File: config.mk
export PLATFORM = ihp-sg13g2
export DESIGN_NAME = contador_seq
export DESIGN_NICKNAME = d
export VERILOG_FILES = /design/src/rtl/contador_pkg.sv /design/src/rtl/contador_tc_sync.sv /design/src/rtl/contador_seq.sv
export SDC_FILE = /design/constraint.sdc
export NUM_CORES = 1
export LEC_CHECK = 0
export ABC_AREA = 1
export BUFFER_PORTS_ARGS = -buffer_cell sg13g2_buf_2
export CORE_MARGIN = 17
export CORE_UTILIZATION = 40
export CTS_BUF_LIST = sg13g2_buf_16
export DETAILED_ROUTE_END_ITERATION = 6
export GPL_TIMING_DRIVEN = 1
export HOLD_SLACK_MARGIN = 0.08
export SYNTH_ARGS = -nofsm -noshare
export SYNTH_HDL_FRONTEND = slang
export SYNTH_SLANG_ARGS = --single-unit
export TNS_END_PERCENT = 30
File: constraint.sdc
create_clock -name clk -period 1.3 [get_ports clk]
set_input_delay 0.26 -clock clk [delete_from_list [all_inputs] [get_ports clk]]
set_output_delay 0.26 -clock clk [all_outputs]
set_load 0.05 [all_outputs]
File: src/rtl/contador_pkg.sv
// Shared types for the 74x193 command sequencer: opcodes, FSM states and widths.
package contador_pkg;

    localparam int CNT_W = 4;
    localparam int REP_W = 5;

    typedef enum logic [1:0] {
        OP_CLEAR = 2'b00,
        OP_LOAD  = 2'b01,
        OP_UP    = 2'b10,
        OP_DOWN  = 2'b11
    } op_e;

    typedef enum logic [2:0] {
        ST_IDLE       = 3'd0,
        ST_CLEAR      = 3'd1,
        ST_LOAD_SETUP = 3'd2,
        ST_LOAD_ACT   = 3'd3,
        ST_LOAD_HOLD  = 3'd4,
        ST_PULSE_LO   = 3'd5,
        ST_PULSE_HI   = 3'd6
    } seq_state_e;

    // A pulse count of zero encodes a full wrap of sixteen pulses.
    function automatic logic [REP_W-1:0] pulse_count(input logic [CNT_W-1:0] n);
        return (n == '0) ? REP_W'(16) : {1'b0, n};
    endfunction

endpackage

File: src/rtl/contador_tc_sync.sv
// Brings an active-low terminal-count pin into the clk domain and emits one
// registered pulse per falling edge.
module contador_tc_sync (
    input  logic clk,
    input  logic rst_n,
    input  logic tc_n_i,
    output logic evt_o
);

    logic meta_q;
    logic sync_q;
    logic prev_q;
    logic evt_q;

    // Flops reset high so a pin that is already inactive never looks like an edge.
    always_ff @(posedge clk or negedge rst_n) begin
        if (!rst_n) begin
            meta_q <= 1'b1;
            sync_q <= 1'b1;
            prev_q <= 1'b1;
            evt_q  <= 1'b0;
        end else begin
            meta_q <= tc_n_i;
            sync_q <= meta_q;
            prev_q <= sync_q;
            evt_q  <= prev_q & ~sync_q;
        end
    end

    assign evt_o = evt_q;

endmodule

File: src/rtl/contador_seq.sv
// Turns CLEAR/LOAD/UP n/DOWN n commands into ordered 74x193 pin waveforms and
// tracks the expected count. Handshake: a command is taken on a clk edge where
// cmd_valid and cmd_ready are both high; cmd_ready is high only in IDLE.
module contador_seq
    import contador_pkg::*;
#(
    parameter int HALF_W = 2
) (
    input  logic             clk,
    input  logic             rst_n,
    input  logic             cmd_valid,
    output logic             cmd_ready,
    input  logic [1:0]       cmd_op,
    input  logic [CNT_W-1:0] cmd_data,
    output logic             MR,
    output logic             PL,
    output logic             CPU,
    output logic             CPD,
    output logic             P0,
    output logic             P1,
    output logic             P2,
    output logic             P3,
    input  logic             TCU_in,
    input  logic             TCD_in,
    output logic             tcu_evt,
    output logic             tcd_evt,
    output logic [CNT_W-1:0] shadow_q,
    output logic [2:0]       dbg_state
);

    localparam int              PH_W    = $clog2(HALF_W + 1);
    localparam logic [PH_W-1:0] PH_ONE  = PH_W'(1);
    localparam logic [PH_W-1:0] PH_LAST = PH_W'(HALF_W);

    seq_state_e       state_q, state_d;
    logic [PH_W-1:0]  phase_q, phase_d;
    logic [REP_W-1:0] rep_q, rep_d;
    logic [CNT_W-1:0] cnt_q, cnt_d;
    logic [CNT_W-1:0] p_q, p_d;
    logic             down_q, down_d;
    logic             mr_q, mr_d;
    logic             pl_q, pl_d;
    logic             cpu_q, cpu_d;
    logic             cpd_q, cpd_d;
    logic             ready_q, ready_d;

    always_ff @(posedge clk or negedge rst_n) begin
        if (!rst_n) begin
            state_q <= ST_IDLE;
            phase_q <= '0;
            rep_q   <= '0;
            cnt_q   <= '0;
            p_q     <= '0;
            down_q  <= 1'b0;
            mr_q    <= 1'b0;
            pl_q    <= 1'b1;
            cpu_q   <= 1'b1;
            cpd_q   <= 1'b1;
            ready_q <= 1'b1;
        end else begin
            state_q <= state_d;
            phase_q <= phase_d;
            rep_q   <= rep_d;
            cnt_q   <= cnt_d;
            p_q     <= p_d;
            down_q  <= down_d;
            mr_q    <= mr_d;
            pl_q    <= pl_d;
            cpu_q   <= cpu_d;
            cpd_q   <= cpd_d;
            ready_q <= ready_d;
        end
    end

    // Pin values computed here are the ones shown during the next state's cycle.
    always_comb begin
        state_d = state_q;
        phase_d = phase_q;
        rep_d   = rep_q;
        cnt_d   = cnt_q;
        p_d     = p_q;
        down_d  = down_q;
        mr_d    = 1'b0;
        pl_d    = 1'b1;
        cpu_d   = 1'b1;
        cpd_d   = 1'b1;
        ready_d = 1'b0;

        case (state_q)
            ST_IDLE: begin
                ready_d = 1'b1;
                if (cmd_valid && ready_q) begin
                    ready_d = 1'b0;
                    phase_d = PH_ONE;
                    case (op_e'(cmd_op))
                        OP_CLEAR: begin
                            state_d = ST_CLEAR;
                            mr_d    = 1'b1;
                            cnt_d   = '0;
                        end
                        OP_LOAD: begin
                            state_d = ST_LOAD_SETUP;
                            p_d     = cmd_data;
                        end
                        default: begin
                            state_d = ST_PULSE_LO;
                            rep_d   = pulse_count(cmd_data);
                            down_d  = (op_e'(cmd_op) == OP_DOWN);
                            if (op_e'(cmd_op) == OP_DOWN) cpd_d = 1'b0;
                            else                          cpu_d = 1'b0;
                        end
                    endcase
                end
            end

            ST_CLEAR: begin
                if (phase_q == PH_LAST) begin
                    state_d = ST_IDLE;
                    ready_d = 1'b1;
                end else begin
                    phase_d = phase_q + PH_ONE;
                    mr_d    = 1'b1;
                end
            end

            ST_LOAD_SETUP: begin
                state_d = ST_LOAD_ACT;
                phase_d = PH_ONE;
                pl_d    = 1'b0;
                cnt_d   = p_q;
            end

            ST_LOAD_ACT: begin
                if (phase_q == PH_LAST) begin
                    state_d = ST_LOAD_HOLD;
                end else begin
                    phase_d = phase_q + PH_ONE;
                    pl_d    = 1'b0;
                end
            end

            ST_LOAD_HOLD: begin
                state_d = ST_IDLE;
                ready_d = 1'b1;
            end

            ST_PULSE_LO: begin
                if (phase_q == PH_LAST) begin
                    state_d = ST_PULSE_HI;
                    phase_d = PH_ONE;
                    cnt_d   = down_q ? (cnt_q - CNT_W'(1)) : (cnt_q + CNT_W'(1));
                end else begin
                    phase_d = phase_q + PH_ONE;
                    if (down_q) cpd_d = 1'b0;
                    else        cpu_d = 1'b0;
                end
            end

            ST_PULSE_HI: begin
                if (phase_q == PH_LAST) begin
                    rep_d = rep_q - REP_W'(1);
                    if (rep_q == REP_W'(1)) begin
                        state_d = ST_IDLE;
                        ready_d = 1'b1;
                    end else begin
                        state_d = ST_PULSE_LO;
                        phase_d = PH_ONE;
                        if (down_q) cpd_d = 1'b0;
                        else        cpu_d = 1'b0;
                    end
                end else begin
                    phase_d = phase_q + PH_ONE;
                end
            end

            default: begin
                state_d = ST_IDLE;
                ready_d = 1'b1;
            end
        endcase
    end

    contador_tc_sync u_tcu_sync (
        .clk    (clk),
        .rst_n  (rst_n),
        .tc_n_i (TCU_in),
        .evt_o  (tcu_evt)
    );

    contador_tc_sync u_tcd_sync (
        .clk    (clk),
        .rst_n  (rst_n),
        .tc_n_i (TCD_in),
        .evt_o  (tcd_evt)
    );

    // P0 is the counter's LSB-side input but carries the command MSB.
    assign P0        = p_q[3];
    assign P1        = p_q[2];
    assign P2        = p_q[1];
    assign P3        = p_q[0];
    assign MR        = mr_q;
    assign PL        = pl_q;
    assign CPU       = cpu_q;
    assign CPD       = cpd_q;
    assign cmd_ready = ready_q;
    assign shadow_q  = cnt_q;
    assign dbg_state = state_q;

endmodule
==> After elaboration in Yosys (flattened, before gate mapping) <==
Cells that the tools add are included.
{ "classes": {"addsub": 4, "eq_ne": 18, "muxes": 50, "bitwise_logic": 5, "n_reduce_logical": 16} }
{ "ops": {"columns": ["op", "n"], "rows": [
  ["two-way mux 1 bit", 21],
  ["two-way mux 5 bit", 4],
  ["two-way mux 3 bit", 6],
  ["case mux 3 bit (6 select lines)", 1],
  ["two-way mux 4 bit", 4],
  ["inequality test 2 bit, second input constant", 8],
  ["case mux 4 bit (3 select lines)", 1],
  ["AND reduction 4 bit", 3],
  ["two-way mux 2 bit", 5],
  ["case mux 2 bit (5 select lines)", 1],
  ["case mux 5 bit (2 select lines)", 1],
  ["== test 3 x 2 -> 1 bit, second input constant", 2],
  ["== test 3 bit, second input constant", 2],
  ["case mux 1 bit (3 select lines)", 2],
  ["case mux 3 bit (2 select lines)", 1],
  ["AND reduction 3 bit", 2],
  ["== test 5 x 1 -> 1 bit, second input constant", 1],
  ["AND reduction 5 bit", 1],
  ["nonzero test 5 bit", 1],
  ["subtractor 5 x 1 -> 5 bit, second input constant", 1],
  ["adder 4 x 1 -> 4 bit, second input constant", 1],
  ["== test 2 bit, second input constant", 2],
  ["zero test 4 bit", 1],
  ["case mux 1 bit (2 select lines)", 2],
  ["other kinds (15)", 19]
]} }
{ "totals": {"register_bits": 32, "in_bits": 11, "wordCells": 112} }

==> Logic depth before layout (Yosys ltp) <==
Gate-level depths: netlist (run 1).
{ "depth": {"word_depth": 5, "ltp_mapped": 11, "depth_no_buf": 11} }

==> Modules after synthesis <==
From an unflattened synthesis (run 1), not the netlist that was laid out.
{ "unflattened": {"cells_unflattened": 201, "hier_area_um2": 2961.0} }
{ "by_module_without_submodules": {"columns": ["module", "n_inst", "cells_per_inst", "area_each_um2"], "rows": [
  ["contador_seq", 1, 187, 2521.9],
  ["contador_tc_sync", 2, 7, 219.5]
]} }

==> Least setup slack after synthesis (run 1) <==
Ideal clock, no wire load.
{ "synth_timing": {"path_type": "flip-flop to flip-flop", "from": "register state_q[1] (netlist: dbg_state[1])", "to": "register rep_q[2]", "setup_ns": 0.119, "arrival_time_ns": 1.071, "t_required_ns": 1.181, "slack_ns": 0.110, "stages_incl_launch_ff": 8, "path_cell_list": "dfrbpq_1 nand3_1 buf_4 inv_2 nand2_1 a21oi_2 o21ai_1 a21o_1"} }
{ "synth_between": {"elab_chain_len": 3, "elab_cells_between_ends": 8} }
{ "synth_lines": {"columns": ["element", "line_no", "text"], "rows": [
  ["start, declared", "contador_seq.sv:35", "seq_state_e state_q, state_d;"],
  ["start signal, assigned", "contador_seq.sv:61", "state_q <= state_d;"],
  ["== test 3 bit / zero test 3 bit (equally long branches)", "contador_seq.sv:89", "case (state_q)"],
  ["inequality test 2 bit (no line) / nonzero test 2 bit (equally long branches)", null, null],
  ["AND reduction 4 bit (no line)", null, null],
  ["end signal, assigned", "contador_seq.sv:63", "rep_q <= rep_d;"],
  ["end, declared", "contador_seq.sv:37", "logic [REP_W-1:0] rep_q, rep_d;"]
]} }
Parallel ways exist; a longest one is shown, timed or not.
A chain may end at the register's enable or synchronous reset.

==> Worst setup path in the final report (run 1) <==
{ "layout_timing": {"from": "register state_q[1] (netlist: dbg_state[1])", "to": "register rep_q[1]"} }
Same word-level chain as after synthesis.

==> out/results.ini, run 1 <==
[outcome]
outcome = finished, final reports clean

[worst_setup_path]
cp-start-kind = flop
worstRegToRegCells = 7
required_ns = 1.32
critical_path_class = reg -> reg
crit_end = rep_q[1]
end_kind = flop
rr_endpoint = rep_q[1]
r2r_start = dbg_state[1]
crit_chain = nand3_1 > buf_4 > inv_2 > nand2_1 > a21oi_2 > o21ai_1 > o21ai_1
slowest_stage = dfrbpq_1
critPathTopFamily = compound AO/OA/AOI/OAI gates
critPathBufInv = 2
cp_num_cells = 7
slowest_delay_ns = 0.27
startpoint = dbg_state[1]
critPathArrivalTime_ns = 1.17
r2r_setup_slack_ns = 0.15
critical_path.most_common_cell = o21ai_1
cp_max_fo = 7

[sta]
fin_skew_ns = 0.001780
max-slew-margin-rel = 0.9089
fmax_ghz = 0.8728
hold_viol_final = 0
hold_ws_ns = 0.1911
drv_fanout = 0
setup_violations = 0
fin_crit_ns = 1.146
tightest_slew_ns = 0.2284
rsz0062_at_grt = no
post-route-period-util = 0.8814
setup_tns_ns = 0
maxSlewViolCount = 0

[floorplan]
die_area_sq_um = 14310
rows = 22
tapCellCount = 0
start_util = 0.4153
die_x_um = 119.6
io_pins = 29
die_h_um = 119.6
core_sq_um = 7065

[synthesis]
ys_ff_latch = 32
syn_area_sq_um = 2934
synth_area_leaders = dfrbpq_1 (53%), nand2_1 (6.9%), o21ai_1 (6.2%)
yosysTopAreaCell = dfrbpq_1
yosysUniqueCellTypes = 26
seq_area_frac_synth = 0.5344
synth_most_common_cell = dfrbpq_1
synth_nets = 205
yosys-top-cells-count = dfrbpq_1 (32), nand2_1 (28), inv_1 (27)
synth-main-ff-cell = dfrbpq_1
avgSynthCellArea_sq_um = 15.12
yosysWarnings = 1
yosysTopAreaCellShare = 0.5344
synthCells = 194

[placement]
post_dp_cell_area_sq_um = 3231
place.gp.congestion = 0.4691
io_buffers = 28
place_hpwl_mm = 3.825

[cells_and_area]
nNetsFinal = 253
area_delta_synth_final_pct = 24.55
fin_util = 0.5172
design_area_sq_um = 3654
antenna_cells = 0
drive_gt1_frac = 0.2333

[global_route]
grt_max_degree = 9
grt_pass1_vias = 1409
grt_pass1_wl_mm = 8.100
antenna_found_initial = 0
grt-ovfl-total = 0
grtUsageTotal = 0.05172

[worst_hold_path]
hold_depth = 0
hold_path_class = reg -> reg

[flow_run]
drv_cap = 0

[drt]
num_vias = 1361
antenna_left = 0
dr.pass1.iters = 4
drt-total-wl_mm = 4.859
drt_iter0_drc = 93
drc = 0
routedWlPerCell_um = 20.25
vias_per_cell = 5.671

[clock_network]
clk_latency_ns = 0.16
clk_pin_slew_worst_paths_ns = 0.02
cts.sinks = 32
holdBufCountCts = 0
htreeDepth = 3
cts_resized = 0
cts_tree = built
cts_inserted_buffers = 9
cts-root-buf = buf_16
clock_path_buffers = 2

[pwr]
p_leak_nw = 234.5
power_density_nw_per_um2 = 1314
irDropWorstVdd_mv = 11.55

report_power, final:
part           switching, mW  internal (mW)
sequential             0.162           1.82
combinational           1.01          0.471
clock                  0.334           1.00
registers in the layout, indices dropped and copies added, names as in the netlist, 2 cells and up:
| signal | flops |
|---|---|
| dbg_state | 3 |
| p_q | 4 |
| phase_q | 2 |
| rep_q | 5 |
| shadow_q | 4 |
area by class of cell:
class,count,area [sq um]
sequential,32,1568
timing repair buffer,40,348.4
fill,425,3411
multi-input combinational,124,1121
clock buffer,9,408.2
inverter,35,208.7
worst min-delay path by stage:
stage,start,endpoint,slack (ns)
after floorplan,u_tcd_sync.meta_q,u_tcd_sync.sync_q,0.18
after global routing,u_tcu_sync.meta_q,u_tcu_sync.sync_q,0.19
final,u_tcd_sync.meta_q,u_tcd_sync.sync_q,0.19
after CTS,u_tcd_sync.meta_q,u_tcd_sync.sync_q,0.19
after global placement,u_tcu_sync.meta_q,u_tcu_sync.sync_q,0.18
after detailed placement,u_tcd_sync.meta_q,u_tcd_sync.sync_q,0.19
metrics by stage:
step	power (mW)	setup slack [ns]	instances
after floorplan	3.085	0.1103	194
after global placement	3.468	0.1039	230
after detailed placement	3.471	0.1168	230
after CTS	4.823	0.1116	239
after global routing	5.067	0.03137	240
final	4.800	0.1542	240
per-layer routing:
metal	GRT usage	part of all wire	wire, um	vias to the layer above
Metal5	0	0	0	-
Metal2	0.1378	0.58	2795	601
Metal1	-	-	-	752
Metal4	0	0.0074	36	0
Metal3	0.07651	0.42	2027	8
logic make-up after synthesis:
group	share of synthesized area
compound gates	0.1348
xor+xnor	0.004948
buf+inv	0.08349
simple gates	0.2301
flops	0.5344
mux	0.01237
cell usage in the layout (no fill, tap or decap), drive strengths merged, types with 2 or more instances in the layout:
| cell type | netlist | final |
|---|---|---|
| buf | 3 | 49 |
| inv | 35 | 35 |
| dfrbpq | 32 | 32 |
| nand2 | 32 | 32 |
| nor2 | 23 | 23 |
| o21ai | 20 | 20 |
| a21oi | 12 | 12 |
| nand3 | 8 | 8 |
| nor3 | 7 | 7 |
| a22oi | 5 | 5 |
| nor2b | 3 | 3 |
| nor4 | 2 | 2 |
| nand4 | 2 | 2 |
| a21o | 2 | 2 |
| and2 | 2 | 2 |
| mux2 | 2 | 2 |
worst reg2reg max path: stages (launching register included):
cell      delay, ns
dfrbpq_1       0.27
nand3_1        0.13
buf_4          0.11
inv_2          0.05
nand2_1        0.09
a21oi_2        0.16
o21ai_1        0.10
o21ai_1        0.10
timing repair:
action,in CTS,in global routing
setup endpoints to repair,0,2
setup buffers,0,1
endpoints found under the hold margin,0,0
(Power assumes the default switching activity.)
==> inputs of run 2 (changes only) <==
--- a/config.mk
+++ b/config.mk
@@ -7,12 +7,12 @@
 export LEC_CHECK = 0
 export ABC_AREA = 1
 export BUFFER_PORTS_ARGS = -buffer_cell sg13g2_buf_2
-export CORE_MARGIN = 17
 export CORE_UTILIZATION = 40
 export CTS_BUF_LIST = sg13g2_buf_16
 export DETAILED_ROUTE_END_ITERATION = 6
 export GPL_TIMING_DRIVEN = 1
 export HOLD_SLACK_MARGIN = 0.08
+export SLEW_MARGIN = 20
 export SYNTH_ARGS = -nofsm -noshare
 export SYNTH_HDL_FRONTEND = slang
 export SYNTH_SLANG_ARGS = --single-unit
==> run 2 against run 1 <==
Hold slack lost 0.00088 ns. Sequential share of layout area grew 0.17 points. Largest power group unchanged. Clock power is essentially flat. Critical endpoint is now dbg_state[1].
==> out/results.ini, run 2 (synthesized netlist as in run 1, its figures left out) <==
[worst_setup_path]
cp-start-kind = flop
critical_path_class = reg -> reg
critPathArrivalTime_ns = 1.17  ; about the same
cp_max_fo = 7  ; unchanged
end_kind = flop
required_ns = 1.31  ; about the same

[global_route]
grt_pass1_vias = 1383  ; -1.8%
grtUsageTotal = 0.05266  ; +0.0009350
antenna_found_initial = 0  ; unchanged
grt-ovfl-total = 0  ; unchanged
grt_pass1_wl_mm = 8.330  ; +2.8%
grt_max_degree = 9  ; unchanged

[sta]
fmax_ghz = 0.8623  ; -1.2%
setup_violations = 0  ; unchanged
fin_skew_ns = 0.004044  ; +0.002263 ns
hold_ws_ns = 0.1902  ; -0.0008850 ns
tightest_slew_ns = 0.2311  ; +0.002672 ns
fin_crit_ns = 1.160  ; +0.01388 ns
hold_viol_final = 0  ; unchanged
maxSlewViolCount = 0  ; unchanged
fin_ws_ns = 0.1404  ; -0.01388 ns
post-route-period-util = 0.8920  ; +0.01068
setup_tns_ns = 0  ; unchanged
max-slew-margin-rel = 0.9078  ; -0.001066
drv_fanout = 0  ; unchanged
rsz0062_at_grt = no

[outcome]
outcome = finished, final reports clean

[worst_hold_path]
hold_path_class = reg -> reg

[pwr]
p_leak_nw = 232.3  ; -0.94%
p_total_mw = 4.810  ; +0.21%
power_density_nw_per_um2 = 1322  ; +0.61%
irDropWorstVdd_mv = 15.08  ; +31%

[clock_network]
htreeDepth = 3  ; unchanged
clk_pin_slew_worst_paths_ns = 0.02  ; about the same
cts_resized = 0  ; unchanged
cts.sinks = 32  ; unchanged
cts_inserted_buffers = 9  ; unchanged
cts-root-buf = buf_16
clk_latency_ns = 0.16  ; about the same
cts_tree = built
clock_path_buffers = 2  ; unchanged

[cells_and_area]
largest-register = rep_q
nNetsFinal = 251  ; -0.79%
drive_gt1_frac = 0.2353  ; +0.001961
layout_common_cells = dfrbpq_1 (32), nand2_1 (28), buf_2 (28)
largest_reg_flops = 5  ; unchanged
antenna_cells = 0  ; unchanged
fillers = 436  ; +2.6%
design_area_sq_um = 3640  ; -0.40%
area_delta_synth_final_pct = 24.06
final_common_cell = dfrbpq_1

[placement]
place_hpwl_mm = 3.839  ; +0.38%
io_buffers = 28  ; unchanged
place.gp.congestion = 0.4661  ; -0.64%
post_dp_cell_area_sq_um = 3217  ; -0.45%
dp_slack_ns = 0.1060  ; -0.01079 ns

[drt]
drt-total-wl_mm = 5.010  ; +3.1%
routedWlPerCell_um = 21.05  ; +4.0%
wl_metal4_um = 62  ; +72%
num_vias = 1347  ; -1.0%
dr.pass1.iters = 4  ; unchanged
drc = 0  ; unchanged
drt-metal2-wl_mm = 2.893  ; +3.5%
drt_iter0_drc = 62  ; -33%
antenna_left = 0  ; unchanged
vias_per_cell = 5.660  ; -0.20%
wl_metal3_mm = 2.054  ; +1.3%

[flow_run]
drv_cap = 0  ; unchanged

[floorplan]
io_pins = 29  ; unchanged
die_area_sq_um = 14550  ; +1.7%
die_x_um = 120.6  ; +0.84%
die_h_um = 120.6  ; +0.84%
tapCellCount = 0  ; unchanged
rows = 22  ; unchanged
core_sq_um = 7065  ; unchanged
start_util = 0.4153  ; unchanged

[run 2: stage by stage]
step           std cells  utilization
2_1_floorplan        194            -
3_3_place_gp         228       0.4553
3_5_place_dp         228       0.4553
4_1_cts              237       0.5131
5_1_grt              238       0.5152
6_report             238       0.5152
[run 2: worst max-delay path, stage by stage (launching register included)]
cell and delay (ns):
dfrbpq_1 0.28, inv_4 0.06, nand3_1 0.10, nand2_2 0.10, inv_1 0.07, o21ai_1 0.07
nor2_1 0.18, o21ai_1 0.09, o21ai_1 0.07
[run 2: routing by layer]
layer   vias to the layer above  global-route usage  share of wire
Metal5                        -                   0              0
Metal4                        0                   0          0.012
Metal3                       15             0.07665           0.41
Metal2                      588              0.1418           0.58
Metal1                      744                   -              -
[run 2: repair_timing]
item | CTS | global route
setup endpoints to repair | 0 | 4
setup buffers | 0 | 1
endpoints found under the hold margin | 0 | 0
hold buffers | 0 | 0
[run 2: worst paths after layout]
path | depth (start not counted) | to | from | slack [ns]
min in group asynchronous | 1 | shadow_q[1] | rst_n | 0.34
worst min register to register | 0 | u_tcu_sync.sync_q | u_tcu_sync.meta_q | 0.19
worst min-delay path | 0 | u_tcu_sync.sync_q | u_tcu_sync.meta_q | 0.19
worst max-delay path | 8 | dbg_state[1] | dbg_state[1] | 0.14
max in group asynchronous | 2 | phase_q[0] | rst_n | 0.66
worst max register to register | 8 | dbg_state[1] | dbg_state[1] | 0.14
[run 2: final cells by class]
cell class	count	area [sq um]	area share
multi-input cells	124	1121	0.3081
clock buffers	9	408.2	0.1122
repair buffers	38	333.9	0.09172
flip-flops and latches	32	1568	0.4307
inverters	35	208.7	0.05733
[run 2: power breakdown]
part	internal (mW)	switching, mW
Clock	1.00	0.339
Combinational	0.470	1.01
Sequential	1.82	0.168
Total	3.29	1.52
==> inputs of run 3 (changes only) <==
--- a/config.mk
+++ b/config.mk
@@ -5,7 +5,7 @@
 export SDC_FILE = /design/constraint.sdc
 export NUM_CORES = 1
 export LEC_CHECK = 0
-export ABC_AREA = 1
+export ABC_AREA = 0
 export BUFFER_PORTS_ARGS = -buffer_cell sg13g2_buf_2
 export CORE_UTILIZATION = 40
 export CTS_BUF_LIST = sg13g2_buf_16
==> run 3 against run 2 <==
Area after synthesis is 9.9% higher. Clock skew is 0.0012 ns lower. Final area is 6.2% higher. First-iteration DRC count is 66% higher. Sequential power hardly changed. Critical path type unchanged.
==> out/results.ini, run 3 <==
[outcome]
outcome = finished, final reports clean

[synthesis]
synth_area_leaders = dfrbpq_1 (49%), o21ai_1 (6.2%), a21oi_1 (4.5%)
ys_ff_latch = 32  ; unchanged
synth-main-ff-cell = dfrbpq_1
avgSynthCellArea_sq_um = 16.28  ; +7.7%
syn_area_sq_um = 3224  ; +9.9%
yosys-top-cells-count = dfrbpq_1 (32), o21ai_1 (22), nor2_1 (20)
yosysTopAreaCell = dfrbpq_1
seq_area_frac_synth = 0.4863  ; -0.04810
synthCells = 198  ; +2.1%
yosysUniqueCellTypes = 32  ; +23%
synth_most_common_cell = dfrbpq_1
yosysWarnings = 1  ; unchanged
synth_nets = 209  ; +2.0%
yosysTopAreaCellShare = 0.4863  ; -0.04810

[sta]
drv_fanout = 0  ; unchanged
post-route-period-util = 0.8643  ; -0.02774
setup_violations = 0  ; unchanged
setup_tns_ns = 0  ; unchanged
hold_viol_final = 0  ; unchanged
hold_ws_ns = 0.1872  ; -0.003010 ns
fmax_ghz = 0.8900  ; +3.2%
maxSlewViolCount = 0  ; unchanged
fin_crit_ns = 1.124  ; -0.03607 ns
fin_skew_ns = 0.002835  ; -0.001208 ns
tightest_slew_ns = 0.3070  ; +0.07590 ns
max-slew-margin-rel = 0.8776  ; -0.03027
rsz0062_at_grt = no

[cells_and_area]
layout_common_cells = dfrbpq_1 (32), buf_2 (28), o21ai_1 (22)
drive_gt1_frac = 0.1909  ; -0.04442
final_common_cell = dfrbpq_1
antenna_cells = 0  ; unchanged
nNetsFinal = 254  ; +1.2%
largest_reg_flops = 5  ; unchanged
area_delta_synth_final_pct = 19.92
largest-register = rep_q

[worst_setup_path]
cp-start-kind = flop
critical_path_class = reg -> reg
critPathArrivalTime_ns = 1.13  ; -0.04 ns
end_kind = flop
cp_max_fo = 8  ; +1
required_ns = 1.30  ; about the same
r2r_setup_slack_ns = 0.18  ; +0.04 ns

[floorplan]
io_pins = 29  ; unchanged
tapCellCount = 0  ; unchanged
die_x_um = 124.8  ; +3.4%
die_h_um = 124.8  ; +3.4%
die_area_sq_um = 15570  ; +7.0%
start_util = 0.4154  ; about the same
rows = 23  ; +4.5%
core_sq_um = 7762  ; +9.9%

[clock_network]
clock_path_buffers = 2  ; unchanged
cts_tree = built
cts_resized = 0  ; unchanged
clk_latency_ns = 0.16  ; about the same
htreeDepth = 3  ; unchanged
clk_pin_slew_worst_paths_ns = 0.02  ; about the same
cts-root-buf = buf_16
cts_setup_buffers = 0  ; unchanged
holdBufCountCts = 0  ; unchanged
cts.sinks = 32  ; unchanged
cts_inserted_buffers = 9  ; unchanged

[drt]
vias_per_cell = 6.320  ; +12%
dr.pass1.iters = 4  ; unchanged
routedWlPerCell_um = 23.98  ; +14%
drc = 0  ; unchanged
drt-total-wl_mm = 5.779  ; +15%
antenna_left = 0  ; unchanged
num_vias = 1523  ; +13%
drt_iter0_drc = 103  ; +66%

[global_route]
antenna_found_initial = 0  ; unchanged
grt_pass1_vias = 1515  ; +9.5%
grt-ovfl-total = 0  ; unchanged
grtUsageTotal = 0.05580  ; +0.003146
grt_max_degree = 9  ; unchanged
grt_pass1_wl_mm = 9.460  ; +14%

[flow_run]
drv_cap = 0  ; unchanged

[pwr]
irDropWorstVdd_mv = 5.891  ; -61%
power_density_nw_per_um2 = 1269  ; -4.0%
p_leak_nw = 270.4  ; +16%

[placement]
io_buffers = 28  ; unchanged
place.gp.congestion = 0.4583  ; -1.7%
place_hpwl_mm = 4.351  ; +13%

[worst_hold_path]
hold_path_class = reg -> reg

run 3: cell count changes in the layout (fill, tap and decap cells not counted), moves of 4 or more:
cell,delta
mux2_1,+4
buf_1,+8
nand2b_1,+6
inv_2,-7
a21oi_1,+6
a221oi_1,+4
nand2_2,-4
nor2b_1,+7
nand2_1,-21
inv_1,-15
run 3: stage by stage:
step / util / cells / worst slack, ns / total power, mW / instance area [sq um]
floorplan: - / 198 / 0.1663 / 3.218 / 3224
global placement: 0.4455 / 232 / 0.2109 / 3.564 / 3458
detailed placement: 0.4455 / 232 / 0.1924 / 3.567 / 3458
CTS: 0.4981 / 241 / 0.1796 / 4.935 / 3866
global route: 0.4981 / 241 / 0.05992 / 5.160 / 3866
finish: 0.4981 / 241 / 0.1764 / 4.905 / 3866
run 3: worst max-delay path: stages, from the launching register on:
cell,delay [ns]
dfrbpq_1,0.24
buf_1,0.19
buf_1,0.19
xor2_1,0.10
a21oi_1,0.09
nor2_1,0.04
nor4_1,0.12
run 3: where the power goes:
part	total [mW]	switching, mW	internal, mW
combinational	1.54	0.991	0.553
sequential	2.02	0.210	1.81
clock	1.34	0.339	1.00
total	4.91	1.54	3.36
run 3: logic make-up after synthesis:
family | share of synthesized area
AOI/OAI and AO/OA | 0.1648
xor gates and xnor gates | 0.009005
DFF | 0.4863
muxes | 0.03377
and+or+nand+nor | 0.2414
buffers and inverters | 0.06472
run 3: final timing paths:
kind / startpoint / end / cells after the start
min in group asynchronous: rst_n / PL / 1
setup reg to reg: dbg_state[0] / phase_q[0] / 6
hold / removal: u_tcd_sync.meta_q / u_tcd_sync.sync_q / 0
max in group asynchronous: rst_n / dbg_state[0] / 2
hold reg to reg: u_tcd_sync.meta_q / u_tcd_sync.sync_q / 0
setup / recovery: dbg_state[0] / phase_q[0] / 6
run 3: final cells by class:
type | count | area (sq um)
Inverter | 12 | 65.32
Multi-Input combinational cell | 143 | 1448
Fill cell | 440 | 3896
Timing Repair Buffer | 45 | 377.4
Clock buffer | 9 | 408.2
Sequential cell | 32 | 1568
run 3: routing by layer:
metal | vias up | share of wire | GRT usage | routed length, um
Metal1 | 808 | - | - | -
Metal2 | 671 | 0.56 | 0.1531 | 3217
Metal3 | 44 | 0.41 | 0.07975 | 2397
Metal4 | 0 | 0.028 | 0 | 163
Metal5 | - | 0 | 0 | 0
